### config.mk
export PLATFORM = ihp-sg13g2
export DESIGN_NAME = rpn_evaluator
export DESIGN_NICKNAME = d
export VERILOG_FILES = /design/src/rtl/rpn_pkg.sv /design/src/rtl/rpn_divider.sv /design/src/rtl/rpn_evaluator.sv
export SDC_FILE = /design/constraint.sdc
export NUM_CORES = 2
export LEC_CHECK = 0
export BUFFER_PORTS_ARGS = -buffer_cell sg13g2_buf_2
export CAP_MARGIN = 10
export CELL_PAD_IN_SITES_DETAIL_PLACEMENT = 1
export CELL_PAD_IN_SITES_GLOBAL_PLACEMENT = 1
export CORE_MARGIN = 20
export CORE_UTILIZATION = 50
export CTS_CLUSTER_SIZE = 7
export DETAILED_ROUTE_END_ITERATION = 7
export GPL_TIMING_DRIVEN = 0
export PLACE_DENSITY_LB_ADDON = 0.1
export SLEW_MARGIN = 40
export SYNTH_ARGS = -nofsm -noshare
export SYNTH_HDL_FRONTEND = slang
export SYNTH_SLANG_ARGS = --single-unit
### constraint.sdc
create_clock -name clk -period 10.35 [get_ports clk]
set_clock_uncertainty 0.2 [all_clocks]
set_input_delay 2.07 -clock clk [delete_from_list [all_inputs] [get_ports clk]]
set_output_delay 2.07 -clock clk [all_outputs]
set_load 0.05 [all_outputs]
### src/rtl/rpn_pkg.sv
// Shared definitions for the RPN evaluator: token codes, error codes, FSM states
// and a token classifier used by the evaluator's decode stage.
package rpn_pkg;

  localparam logic [31:0] TOK_ADD = 32'h8000_000A;
  localparam logic [31:0] TOK_SUB = 32'h8000_000B;
  localparam logic [31:0] TOK_MUL = 32'h8000_000C;
  localparam logic [31:0] TOK_DIV = 32'h8000_000D;
  localparam logic [31:0] TOK_EQU = 32'h8000_000E;
  localparam logic [31:0] TOK_CLR = 32'h8000_000F;

  typedef enum logic [2:0] {
    ERR_NONE        = 3'd0,
    ERR_UNDERFLOW   = 3'd1,
    ERR_OVERFLOW    = 3'd2,
    ERR_DIV_ZERO    = 3'd3,
    ERR_BAD_END     = 3'd4,
    ERR_UNEXP_CLR   = 3'd5,
    ERR_TOKEN_LIMIT = 3'd6
  } err_e;

  typedef enum logic [2:0] {
    ST_IDLE,
    ST_FETCH,
    ST_DIV_WAIT,
    ST_DONE,
    ST_ERR
  } state_e;

  typedef enum logic [2:0] {
    TK_NUM,
    TK_ADD,
    TK_SUB,
    TK_MUL,
    TK_DIV,
    TK_EQU,
    TK_CLR
  } tok_e;

  // Anything that is not one of the six operator codes is an operand.
  function automatic tok_e classify(input logic [31:0] tok);
    tok_e kind;
    case (tok)
      TOK_ADD: kind = TK_ADD;
      TOK_SUB: kind = TK_SUB;
      TOK_MUL: kind = TK_MUL;
      TOK_DIV: kind = TK_DIV;
      TOK_EQU: kind = TK_EQU;
      TOK_CLR: kind = TK_CLR;
      default: kind = TK_NUM;
    endcase
    return kind;
  endfunction

endpackage

### src/rtl/rpn_divider.sv
// Unsigned restoring divider, one quotient bit per cycle. The first bit is
// resolved in the start cycle so done pulses exactly DATA_W cycles after start.
module rpn_divider #(
  parameter int DATA_W = 32
) (
  input  logic              clk,
  input  logic              rst_n,
  input  logic              start,
  input  logic [DATA_W-1:0] dividend,
  input  logic [DATA_W-1:0] divisor,
  output logic [DATA_W-1:0] quotient,
  output logic              done
);

  localparam int CNT_W = $clog2(DATA_W + 1);

  logic [DATA_W-1:0] r_rem;
  logic [DATA_W-1:0] r_quo;
  logic [DATA_W-1:0] r_dvs;
  logic [CNT_W-1:0]  r_cnt;
  logic              r_done;

  logic [DATA_W-1:0] w_src_rem;
  logic [DATA_W-1:0] w_src_quo;
  logic [DATA_W-1:0] w_src_dvs;
  logic [DATA_W:0]   w_trial;
  logic [DATA_W-1:0] w_nxt_rem;
  logic [DATA_W-1:0] w_nxt_quo;

  // One restoring step; on start it operates on the fresh operands directly.
  always_comb begin
    w_src_rem = start ? '0       : r_rem;
    w_src_quo = start ? dividend : r_quo;
    w_src_dvs = start ? divisor  : r_dvs;
    w_trial   = {w_src_rem, w_src_quo[DATA_W-1]};
    if (w_trial >= {1'b0, w_src_dvs}) begin
      w_nxt_rem = DATA_W'(w_trial - {1'b0, w_src_dvs});
      w_nxt_quo = {w_src_quo[DATA_W-2:0], 1'b1};
    end else begin
      w_nxt_rem = w_trial[DATA_W-1:0];
      w_nxt_quo = {w_src_quo[DATA_W-2:0], 1'b0};
    end
  end

  // NOTE: sequential state is updated with non-blocking assignments so every
  // register samples the pre-edge values, independent of statement order.
  always_ff @(posedge clk) begin
    if (!rst_n) begin
      r_rem  <= '0;
      r_quo  <= '0;
      r_dvs  <= '0;
      r_cnt  <= '0;
      r_done <= 1'b0;
    end else begin
      r_done <= 1'b0;
      if (start) begin
        r_rem <= w_nxt_rem;
        r_quo <= w_nxt_quo;
        r_dvs <= divisor;
        r_cnt <= CNT_W'(DATA_W - 1);
      end else if (r_cnt != '0) begin
        r_rem <= w_nxt_rem;
        r_quo <= w_nxt_quo;
        r_cnt <= r_cnt - CNT_W'(1);
        if (r_cnt == CNT_W'(1)) r_done <= 1'b1;
      end
    end
  end

  assign quotient = r_quo;
  assign done     = r_done;

endmodule

### src/rtl/rpn_evaluator.sv
// Postfix evaluator draining the shunting-yard parser's output queue one token
// per FETCH cycle onto a register operand stack; DIV is handed to rpn_divider.
module rpn_evaluator
  import rpn_pkg::*;
#(
  parameter int DATA_W      = 32,
  parameter int STACK_DEPTH = 16,
  parameter int MAX_TOKENS  = 32
) (
  input  logic              clk,
  input  logic              rst_n,
  input  logic              start,
  input  logic [DATA_W-1:0] in_token,
  output logic              rd_en,
  output logic              busy,
  output logic              done,
  output logic [DATA_W-1:0] result,
  output logic              error,
  output logic [2:0]        err_code
);

  localparam int SP_W  = $clog2(STACK_DEPTH + 1);
  localparam int IDX_W = $clog2(STACK_DEPTH);
  localparam int CNT_W = $clog2(MAX_TOKENS + 1);

  state_e            r_state;
  state_e            w_next;
  logic [SP_W-1:0]   r_sp;
  logic [CNT_W-1:0]  r_count;
  logic [DATA_W-1:0] r_stack [STACK_DEPTH];
  logic [DATA_W-1:0] r_result;
  logic              r_error;
  err_e              r_err_code;

  tok_e              w_kind;
  logic              w_has2;
  logic              w_at_limit;
  logic [IDX_W-1:0]  w_top_idx;
  logic [IDX_W-1:0]  w_a_idx;
  logic [IDX_W-1:0]  w_b_idx;
  logic [DATA_W-1:0] w_a;
  logic [DATA_W-1:0] w_b;
  logic [DATA_W-1:0] w_alu;

  logic              w_push;
  logic              w_alu_wr;
  logic              w_div_start;
  logic              w_div_wr;
  logic              w_sp_dec;
  logic              w_res_load;
  logic              w_err_set;
  err_e              w_err_val;

  logic [DATA_W-1:0] w_quotient;
  logic              w_div_done;

  assign w_kind     = classify(32'(in_token));
  assign w_has2     = (r_sp >= SP_W'(2));
  assign w_at_limit = (r_count == CNT_W'(MAX_TOKENS - 1));

  // Operand addresses are only meaningful with two entries on the stack.
  assign w_top_idx = IDX_W'(r_sp);
  assign w_a_idx   = w_has2 ? IDX_W'(r_sp - SP_W'(2)) : '0;
  assign w_b_idx   = w_has2 ? IDX_W'(r_sp - SP_W'(1)) : '0;
  assign w_a       = r_stack[w_a_idx];
  assign w_b       = r_stack[w_b_idx];

  always_comb begin
    w_alu = '0;
    case (w_kind)
      TK_ADD:  w_alu = w_a + w_b;
      TK_SUB:  w_alu = w_a - w_b;
      TK_MUL:  w_alu = w_a * w_b;
      default: w_alu = '0;
    endcase
  end

  always_ff @(posedge clk) begin
    if (!rst_n) r_state <= ST_IDLE;
    else        r_state <= w_next;
  end

  // NOTE: every output of this block gets a default first, so no path can
  // leave a signal unassigned and infer a latch.
  always_comb begin
    w_next      = r_state;
    w_push      = 1'b0;
    w_alu_wr    = 1'b0;
    w_div_start = 1'b0;
    w_div_wr    = 1'b0;
    w_sp_dec    = 1'b0;
    w_res_load  = 1'b0;
    w_err_set   = 1'b0;
    w_err_val   = ERR_NONE;

    case (r_state)
      ST_IDLE: begin
        if (start) w_next = ST_FETCH;
      end

      ST_FETCH: begin
        case (w_kind)
          TK_NUM: begin
            if (r_sp == SP_W'(STACK_DEPTH)) begin
              w_err_set = 1'b1;
              w_err_val = ERR_OVERFLOW;
            end else if (w_at_limit) begin
              w_err_set = 1'b1;
              w_err_val = ERR_TOKEN_LIMIT;
            end else begin
              w_push = 1'b1;
            end
          end
          TK_ADD, TK_SUB, TK_MUL: begin
            if (!w_has2) begin
              w_err_set = 1'b1;
              w_err_val = ERR_UNDERFLOW;
            end else if (w_at_limit) begin
              w_err_set = 1'b1;
              w_err_val = ERR_TOKEN_LIMIT;
            end else begin
              w_alu_wr = 1'b1;
              w_sp_dec = 1'b1;
            end
          end
          TK_DIV: begin
            if (!w_has2) begin
              w_err_set = 1'b1;
              w_err_val = ERR_UNDERFLOW;
            end else if (w_b == '0) begin
              w_err_set = 1'b1;
              w_err_val = ERR_DIV_ZERO;
            end else if (w_at_limit) begin
              w_err_set = 1'b1;
              w_err_val = ERR_TOKEN_LIMIT;
            end else begin
              w_div_start = 1'b1;
              w_next      = ST_DIV_WAIT;
            end
          end
          TK_EQU: begin
            if (r_sp == SP_W'(1)) begin
              w_res_load = 1'b1;
              w_next     = ST_DONE;
            end else begin
              w_err_set = 1'b1;
              w_err_val = ERR_BAD_END;
            end
          end
          default: begin
            w_err_set = 1'b1;
            w_err_val = ERR_UNEXP_CLR;
          end
        endcase
        if (w_err_set) w_next = ST_ERR;
      end

      ST_DIV_WAIT: begin
        if (w_div_done) begin
          w_div_wr = 1'b1;
          w_sp_dec = 1'b1;
          w_next   = ST_FETCH;
        end
      end

      ST_DONE: w_next = ST_IDLE;
      ST_ERR:  w_next = ST_IDLE;
      default: w_next = ST_IDLE;
    endcase
  end

  // Error flags are written on the transition into ERR so they are already
  // valid in the cycle that carries the done pulse.
  always_ff @(posedge clk) begin
    if (!rst_n) begin
      r_sp       <= '0;
      r_count    <= '0;
      r_result   <= '0;
      r_error    <= 1'b0;
      r_err_code <= ERR_NONE;
    end else begin
      if (r_state == ST_IDLE && start) begin
        r_sp       <= '0;
        r_count    <= '0;
        r_error    <= 1'b0;
        r_err_code <= ERR_NONE;
      end
      if (r_state == ST_FETCH) r_count <= r_count + CNT_W'(1);
      if (w_push)              r_sp    <= r_sp + SP_W'(1);
      if (w_sp_dec)            r_sp    <= r_sp - SP_W'(1);
      if (w_res_load)          r_result <= r_stack[0];
      if (w_err_set) begin
        r_error    <= 1'b1;
        r_err_code <= w_err_val;
      end
    end
  end

  // NOTE: the operand stack is storage, not control state: it is never read
  // above sp, so it carries no reset and is simply overwritten by pushes.
  always_ff @(posedge clk) begin
    if (w_push)   r_stack[w_top_idx] <= in_token;
    if (w_alu_wr) r_stack[w_a_idx]   <= w_alu;
    if (w_div_wr) r_stack[w_a_idx]   <= w_quotient;
  end

  rpn_divider #(
    .DATA_W(DATA_W)
  ) u_divider (
    .clk     (clk),
    .rst_n   (rst_n),
    .start   (w_div_start),
    .dividend(w_a),
    .divisor (w_b),
    .quotient(w_quotient),
    .done    (w_div_done)
  );

  assign rd_en    = (r_state == ST_FETCH);
  assign busy     = (r_state != ST_IDLE);
  assign done     = (r_state == ST_DONE) || (r_state == ST_ERR);
  assign result   = r_result;
  assign error    = r_error;
  assign err_code = r_err_code;

endmodule
# [Word-level counts from Yosys, hierarchy flattened]
# Memory sizes are Yosys's and may differ from the RTL's. A register that Yosys moved wholly into a read port is not among the register bits.
# Index checks and enable logic that the tools add are counted.
[word_totals] register_bits=121 latchBits=0 ramBits=512 mem_bits_ro=0 in_bits=35 out_inout_bits=39 word_cells=147 n_memories=1
[mem_list] name="r_stack" depth=16 word_bits=32 rd=3 rd_clocked_by_memory_dff=1 wr=1 line_no="rpn_evaluator.sv:30" text="logic [DATA_W-1:0] r_stack [STACK_DEPTH];"
[op_classes] addsub=8 multipliers=1 div=0 magnitude_cmp=2 n_eq_ne=26 shift=0 n_mux=78 bitwise_logic=3 n_reduce_logical=17
[ops] operator="32-bit two-way mux" count=10
[ops] operator="32-bit equality test, second input constant" count=6
[ops] operator="32-bit case mux with 3 select lines" count=1
[ops] operator="32-bit subtractor" count=2
[ops] operator="3-bit two-way mux" count=16
[ops] operator="1-bit two-way mux" count=35
[ops] operator="33-bit by 32-bit greater-or-equal comparator with 1-bit output" count=1
[ops] operator="32-bit adder" count=1
[ops] operator="32-bit logical NOT" count=1
[ops] operator="32-bit by 32-bit multiplier with 32-bit output" count=1
[ops] operator="32-bit OR reduction" count=1
[ops] operator="5-bit two-way mux" count=5
[ops] operator="3-bit case mux with 6 select lines" count=1
[ops] operator="4-bit by 3-bit inequality test with 1-bit output, second input constant" count=4
[ops] operator="3-bit by 2-bit equality test with 1-bit output, second input constant" count=4
[ops] operator="4-bit two-way mux" count=3
[ops] operator="6-bit two-way mux" count=2
[ops] operator="3-bit case mux with 4 select lines" count=1
[ops] operator="3-bit equality test, second input constant" count=3
[ops] operator="3-bit case mux with 3 select lines" count=1
[ops] operator="7-bit AND reduction" count=1
[ops] operator="6-bit by 1-bit adder with 6-bit output, second input constant" count=1
[ops] operator="3-bit by 1-bit equality test with 1-bit output, second input constant" count=2
[ops] operator="6-bit by 1-bit equality test with 1-bit output, second input constant" count=1
[ops] operator="25 further kinds" count=31

# [Depth between registers and ports, before layout]
# An unclocked memory read counts as a cell.
[depth] depth_word=13 ltp_mapped=53 depth_no_buf=30

# [Modules after synthesis]
# From an unflattened synthesis, not the netlist that was laid out.
[hier_totals] cells_unflattened=9552 area_unflattened_um2=126033.8
[modules_own_cells] mod="rpn_evaluator" instances=1 cells_per_inst=8510 area_each_um2=112386.4 seq_area_each_um2=27531.7
[modules_own_cells] mod="rpn_divider" instances=1 cells_per_inst=1042 area_each_um2=13647.4 seq_area_each_um2=5045.8

# [Worst setup path after synthesis]
# OpenSTA, ideal clock, no wires.
[synth_path] kind="input to register" startpoint="input port in_token[30]" endpoint="memory r_stack[10][31]" setup_time_ns=0.122 t_arrival_ns=6.293 required_ns=10.028 setup_slack_ns=3.736 path_stages=42 n_path_buf=12 cell_sequence="buf_1 or4_1 nor4_1 and4_1 buf_1 nand3_1 buf_1 a21o_1 nand3_1 a21o_1 buf_2 a22oi_1 buf_1 o21ai_1 nand3_1 o21ai_1 buf_4 a21oi_1 [6 not listed] o21ai_1 a21oi_2 o21ai_1 buf_1 a221oi_1 o21ai_1 or2_1 buf_2 nand2_1 o21ai_1 o21ai_1 xnor2_1 o21ai_1 nand3_1 nand3_1 buf_4 buf_16 mux2_1"
[synth_between] elab_chain_cells=11 word_cells_on_any_way=27 classes_between="eq/ne: 9; mux: 14; bitwise: 1; reduce/logical: 3"
[synth_lines] item="start: declaration" line_no="rpn_evaluator.sv:13" text="input logic [DATA_W-1:0] in_token,"
[synth_lines] item="32-bit equality test" line_no="rpn_pkg.sv:43" text="case (tok)"
[synth_lines] item="3-bit case mux with 6 select lines *" line_no="rpn_pkg.sv:43"
[synth_lines] item="3-bit by 1-bit equality test with 1-bit output / 3-bit by 2-bit equality test with 1-bit output (equally long branches)" line_no="rpn_evaluator.sv:70, rpn_evaluator.sv:102"
[synth_lines] item="3-bit OR reduction" line_no="rpn_evaluator.sv:102" text="case (w_kind)"
[synth_lines] item="1-bit two-way mux" line_no="rpn_evaluator.sv:102"
[synth_lines] item="1-bit two-way mux" line_no="rpn_evaluator.sv:96" text="case (r_state)"
[synth_lines] item="1-bit two-way mux" line_no="rpn_evaluator.sv:203" text="if (w_alu_wr) r_stack[w_a_idx] <= w_alu;"
[synth_lines] item="1-bit two-way mux (implied by the code)" line_no="rpn_evaluator.sv:203"
[synth_lines] item="1-bit bitwise OR (no line)"
[synth_lines] item="32-bit OR reduction (no line)"
[synth_lines] item="32-bit two-way mux (no line) (tied with other cells)"
[synth_lines] item="end: declaration" line_no="rpn_evaluator.sv:30"
# Every way passes the cells marked *; elsewhere a longest branch is shown, timed or not.

# [Worst setup path after layout]
[layout_path] startpoint="register r_sp[2]" endpoint="register u_divider.r_rem[16]"
[layout_between] elab_chain_cells=13 word_cells_on_any_way=20 classes_between="add/sub: 3; order compare: 2; mux: 12; reduce/logical: 2; memory: 1"
[layout_lines] item="start: declaration" line_no="rpn_evaluator.sv:28" text="logic [SP_W-1:0] r_sp;"
[layout_lines] item="start signal: assignment" line_no="rpn_evaluator.sv:189" text="if (w_push) r_sp <= r_sp + SP_W'(1);"
[layout_lines] item="start signal: assignment" line_no="rpn_evaluator.sv:190" text="if (w_sp_dec) r_sp <= r_sp - SP_W'(1);"
[layout_lines] item="5-bit by 1-bit subtractor with 5-bit output / 5-bit by 2-bit greater-or-equal comparator with 1-bit output (equally long branches)"
[layout_lines] item="4-bit two-way mux" line_no="rpn_evaluator.sv:64" text="assign w_b_idx = w_has2 ? IDX_W'(r_sp - SP_W'(1)) : '0;"
[layout_lines] item="memory 16 x 32 bit"
[layout_lines] item="32-bit logical NOT" line_no="rpn_evaluator.sv:130" text="end else if (w_b == '0) begin"
[layout_lines] item="1-bit two-way mux" line_no="rpn_evaluator.sv:130"
[layout_lines] item="1-bit two-way mux" line_no="rpn_evaluator.sv:127" text="if (!w_has2) begin"
[layout_lines] item="1-bit two-way mux" line_no="rpn_evaluator.sv:102"
[layout_lines] item="1-bit two-way mux" line_no="rpn_evaluator.sv:96"
[layout_lines] item="32-bit two-way mux, on equally long branches"
[layout_lines] item="32-bit subtractor / 33-bit by 32-bit greater-or-equal comparator with 1-bit output (equally long branches)" line_no="rpn_divider.sv:37, rpn_divider.sv:36"
[layout_lines] item="32-bit two-way mux" line_no="rpn_divider.sv:36" text="if (w_trial >= {1'b0, w_src_dvs}) begin"
[layout_lines] item="32-bit two-way mux" line_no="rpn_divider.sv:61" text="end else if (r_cnt != '0) begin"
[layout_lines] item="32-bit two-way mux" line_no="rpn_divider.sv:56" text="if (start) begin"
[layout_lines] item="end signal: assignment" line_no="rpn_divider.sv:57" text="r_rem <= w_nxt_rem;"
[layout_lines] item="end signal: assignment" line_no="rpn_divider.sv:62" text="r_rem <= w_nxt_rem;"
[layout_lines] item="end: declaration" line_no="rpn_divider.sv:17" text="logic [DATA_W-1:0] r_rem;"
# Several ways; a longest one is shown, not always the timed one. The select of a mux whose other input is x is not followed.
# A chain may end at the register's enable or synchronous reset.

==> reports/qor.txt <==
Pins over their fanout limit = 1
Vias = 79618
Vias in the first global route = 74259
Outcome = finished, violations left
Skew-Pair Late Insertion Delay = 0.40 ns
Synthesized area per cell = 13.2 µm²
Inserted Clock Buffers = 113
Worst Setup SP = r_sp[2]$_SDFFE_PN0P_
Die height = 541 µm
RSZ-0062 raised after global routing = no
Slew HR = 63.2%
TritonCTS clock tree = done
Endpoints failing setup = 0
Wire per inst = 47.6 µm
H-tree levels = 4
Commonest non-fill, non-tap cell in the layout = buf_1
Slew Limit Fails = 0
Placer congestion estimate = 0.608
Crit Path Class = flip-flop to flip-flop
Share of layout cells above drive strength 1 = 8.64%
Starting DRT DRC Count = 8602
Cell area after synthesis = 0.126 mm²
RR Startpoint = r_sp[2]$_SDFFE_PN0P_
Critical Path Sink Type = flip-flop
Largest net degree at the start of global routing = 17
Mapped Cells = 9506
Worst EP arrival = 10.25 ns
Ys Warns = 1
GRT overflow = 0
Antenna-violating nets left = 0
Fill count = 18022
Remaining DRCs = 0
Synthesis-stage register bit count = 665
Area occupied by multi-input gates = 0.0777 mm²
Wirelength, routed = 520 mm
First-pass DRT Iterations = 5
Worst Reg2Reg Path Length in Cells = 64
Number of port buffers = 67
DR vias/cell = 7.28
Longest Clk Path Bufs = 3
Crit start category = flip-flop
Clock sink count = 665
CORE AREA = 0.248 mm²
Critical path required time = 10.42 ns
Die ar. = 0.293 mm²
Slew @ Worst Pin = 0.922 ns
Crit-path slowest cell = buf_1
Max cap viols = 0
Design area = 0.141 mm²
Starting Density = 50.6%
Setup_tns = 0 ns
FP Rows = 131
GRT Resource Usage Total = 22.0%
Hold violation count in the final report = 0
Most frequent cells in the layout = 1257 x buf_1, 1226 x nand2_1, 1075 x o21ai_1
Worst stage delay on the critical path = 0.28 ns
Min Tclk post-route = 10.18 ns
R2R Setup Slk = 0.17 ns
Worst hold path class = flip-flop to flip-flop
Post-synthesis cell type count = 44
Post-DP HPWL = 438 mm
Sequential share of the synthesized area = 26.0%
Nets = 10968
Peak Freq = 0.0982 GHz
Most used cell, CP = buf_2
RR Endpoint = u_divider.r_rem[16]$_SDFFE_PN0P_
IO Pins = 74
Core Util, Final = 56.7%
FF+latch area = 0.0326 mm²
Crit path to = u_divider.r_rem[16]$_SDFFE_PN0P_
CP max FO = 8
Violated checks = fanout limit
First-pass GRT wire length = 697 mm
Initial antenna violation count = 3
Ratio of final minimum period to clock period = 98.4%
Root Buffer = buf_16
Taps Inserted = 0
DP Area = 0.135 mm²
Die W = 541 µm
CTS clk-pin slew, worst paths = 0.02 ns
Area grow syn2layout = 12.0%
CTS Hold Bufs = 0
Hold Slack = 0.0827 ns
flip-flops by register name, indices dropped and copies added (netlist names):
signal	flops
error	1
r_sp	5
u_divider.quotient	32
r_state	3
err_code	3
u_divider.done	1
r_stack	512
r_count	6
u_divider.r_cnt	6
result	32
u_divider.r_dvs	32
u_divider.r_rem	32
Yosys cell counts (all sizes together):
cell       n  area (µm²)
xnor2    767       11100
nand2b   198        1810
mux4      66        2510
nand2   1248        9130
o21ai   1075        9750
mux2     400        7260
nand4     83         904
or2      146        1320
a21o     202        2570
nor3     192        1820
and4      33         479
and3      50         635
or4       13         189
xor2     249        3610
and2     162        1470
dfrbpq   665       32600
nand3b    32         406
a22oi    266        2890
nand3    303        2750
a21oi    561        5250
nor2b    125        1140
inv      202        1100
nor2     835        6170
nor4      59         729
or3       75         954
buf     1311       14200
a221oi   187        2710
tiehi      1        7.26
what timing repair did:
item | CTS | global route
endpoints found under the hold margin | 0 | 0
resized for setup | 23 | 30
setup buffers | 4 | 8
endpoints found under the setup margin | 274 | 101
pin swaps | 6 | 11
worst max-delay path: cells and delay by family (launching register included):
kind | cells | cell delay [ns]
compound gates | 12 | 1.57
buf+inv | 38 | 5.93
flops | 1 | 0.21
simple gates | 14 | 2.15
metrics by stage:
step / setup slack, ns / std cells
after detailed placement: -1.71 / 10806
final: 0.166 / 10935
after CTS: 0.0376 / 10925
after floorplan: 3.74 / 10170
after global placement: 2.30 / 10237
after global routing: 0.00258 / 10934
logic make-up after synthesis:
group	Yosys count	share of synthesized area, %
AOI/OAI and AO/OA	2291	18.5
other	1	0.00578
xor gates and xnor gates	1016	11.7
muxes	466	7.79
buffers and inverters	1513	12.2
and+or+nand+nor	3554	23.8
DFF	665	26.0
per-layer routing:
metal | GRT usage [%] | vias up | wire (µm)
Metal1 | - | 34765 | -
Metal2 | 47.0 | 38009 | 210000
Metal3 | 33.4 | 6145 | 215000
Metal4 | 8.24 | 699 | 83700
Metal5 | 1.15 | - | 11900
layout make-up:
| type | instances | share of cell area (%) |
|---|---|---|
| inverters | 202 | 0.789 |
| clock inverters | 1 | 0.00775 |
| tie cells | 665 | 3.43 |
| repair buffers | 648 | 3.52 |
| flip-flops and latches | 665 | 23.2 |
| clock buffers | 114 | 3.66 |
| multi-input cells | 7327 | 55.3 |
| diodes | 2 | 0.00775 |
| plain buffers | 1311 | 10.1 |
how the worst min path moves through the flow:
stage	from	endpoint	slack (ns)	cells past startpoint
final	r_stack[3][1]$_DFFE_PP_	r_stack[3][1]$_DFFE_PP_	0.08	2
after floorplan	r_stack[3][17]$_DFFE_PP_	r_stack[3][17]$_DFFE_PP_	0.06	2
after global routing	r_stack[11][7]$_DFFE_PP_	r_stack[11][7]$_DFFE_PP_	0.1	2
after detailed placement	r_stack[15][7]$_DFFE_PP_	r_stack[15][7]$_DFFE_PP_	0.08	2
after CTS	r_stack[3][1]$_DFFE_PP_	r_stack[3][1]$_DFFE_PP_	0.08	2
after global placement	r_stack[7][17]$_DFFE_PP_	r_stack[7][17]$_DFFE_PP_	0.07	2
Power is left out: the tool's default activity adds up to more than one toggle a clock period on the data nets, which glitch-free logic cannot reach.
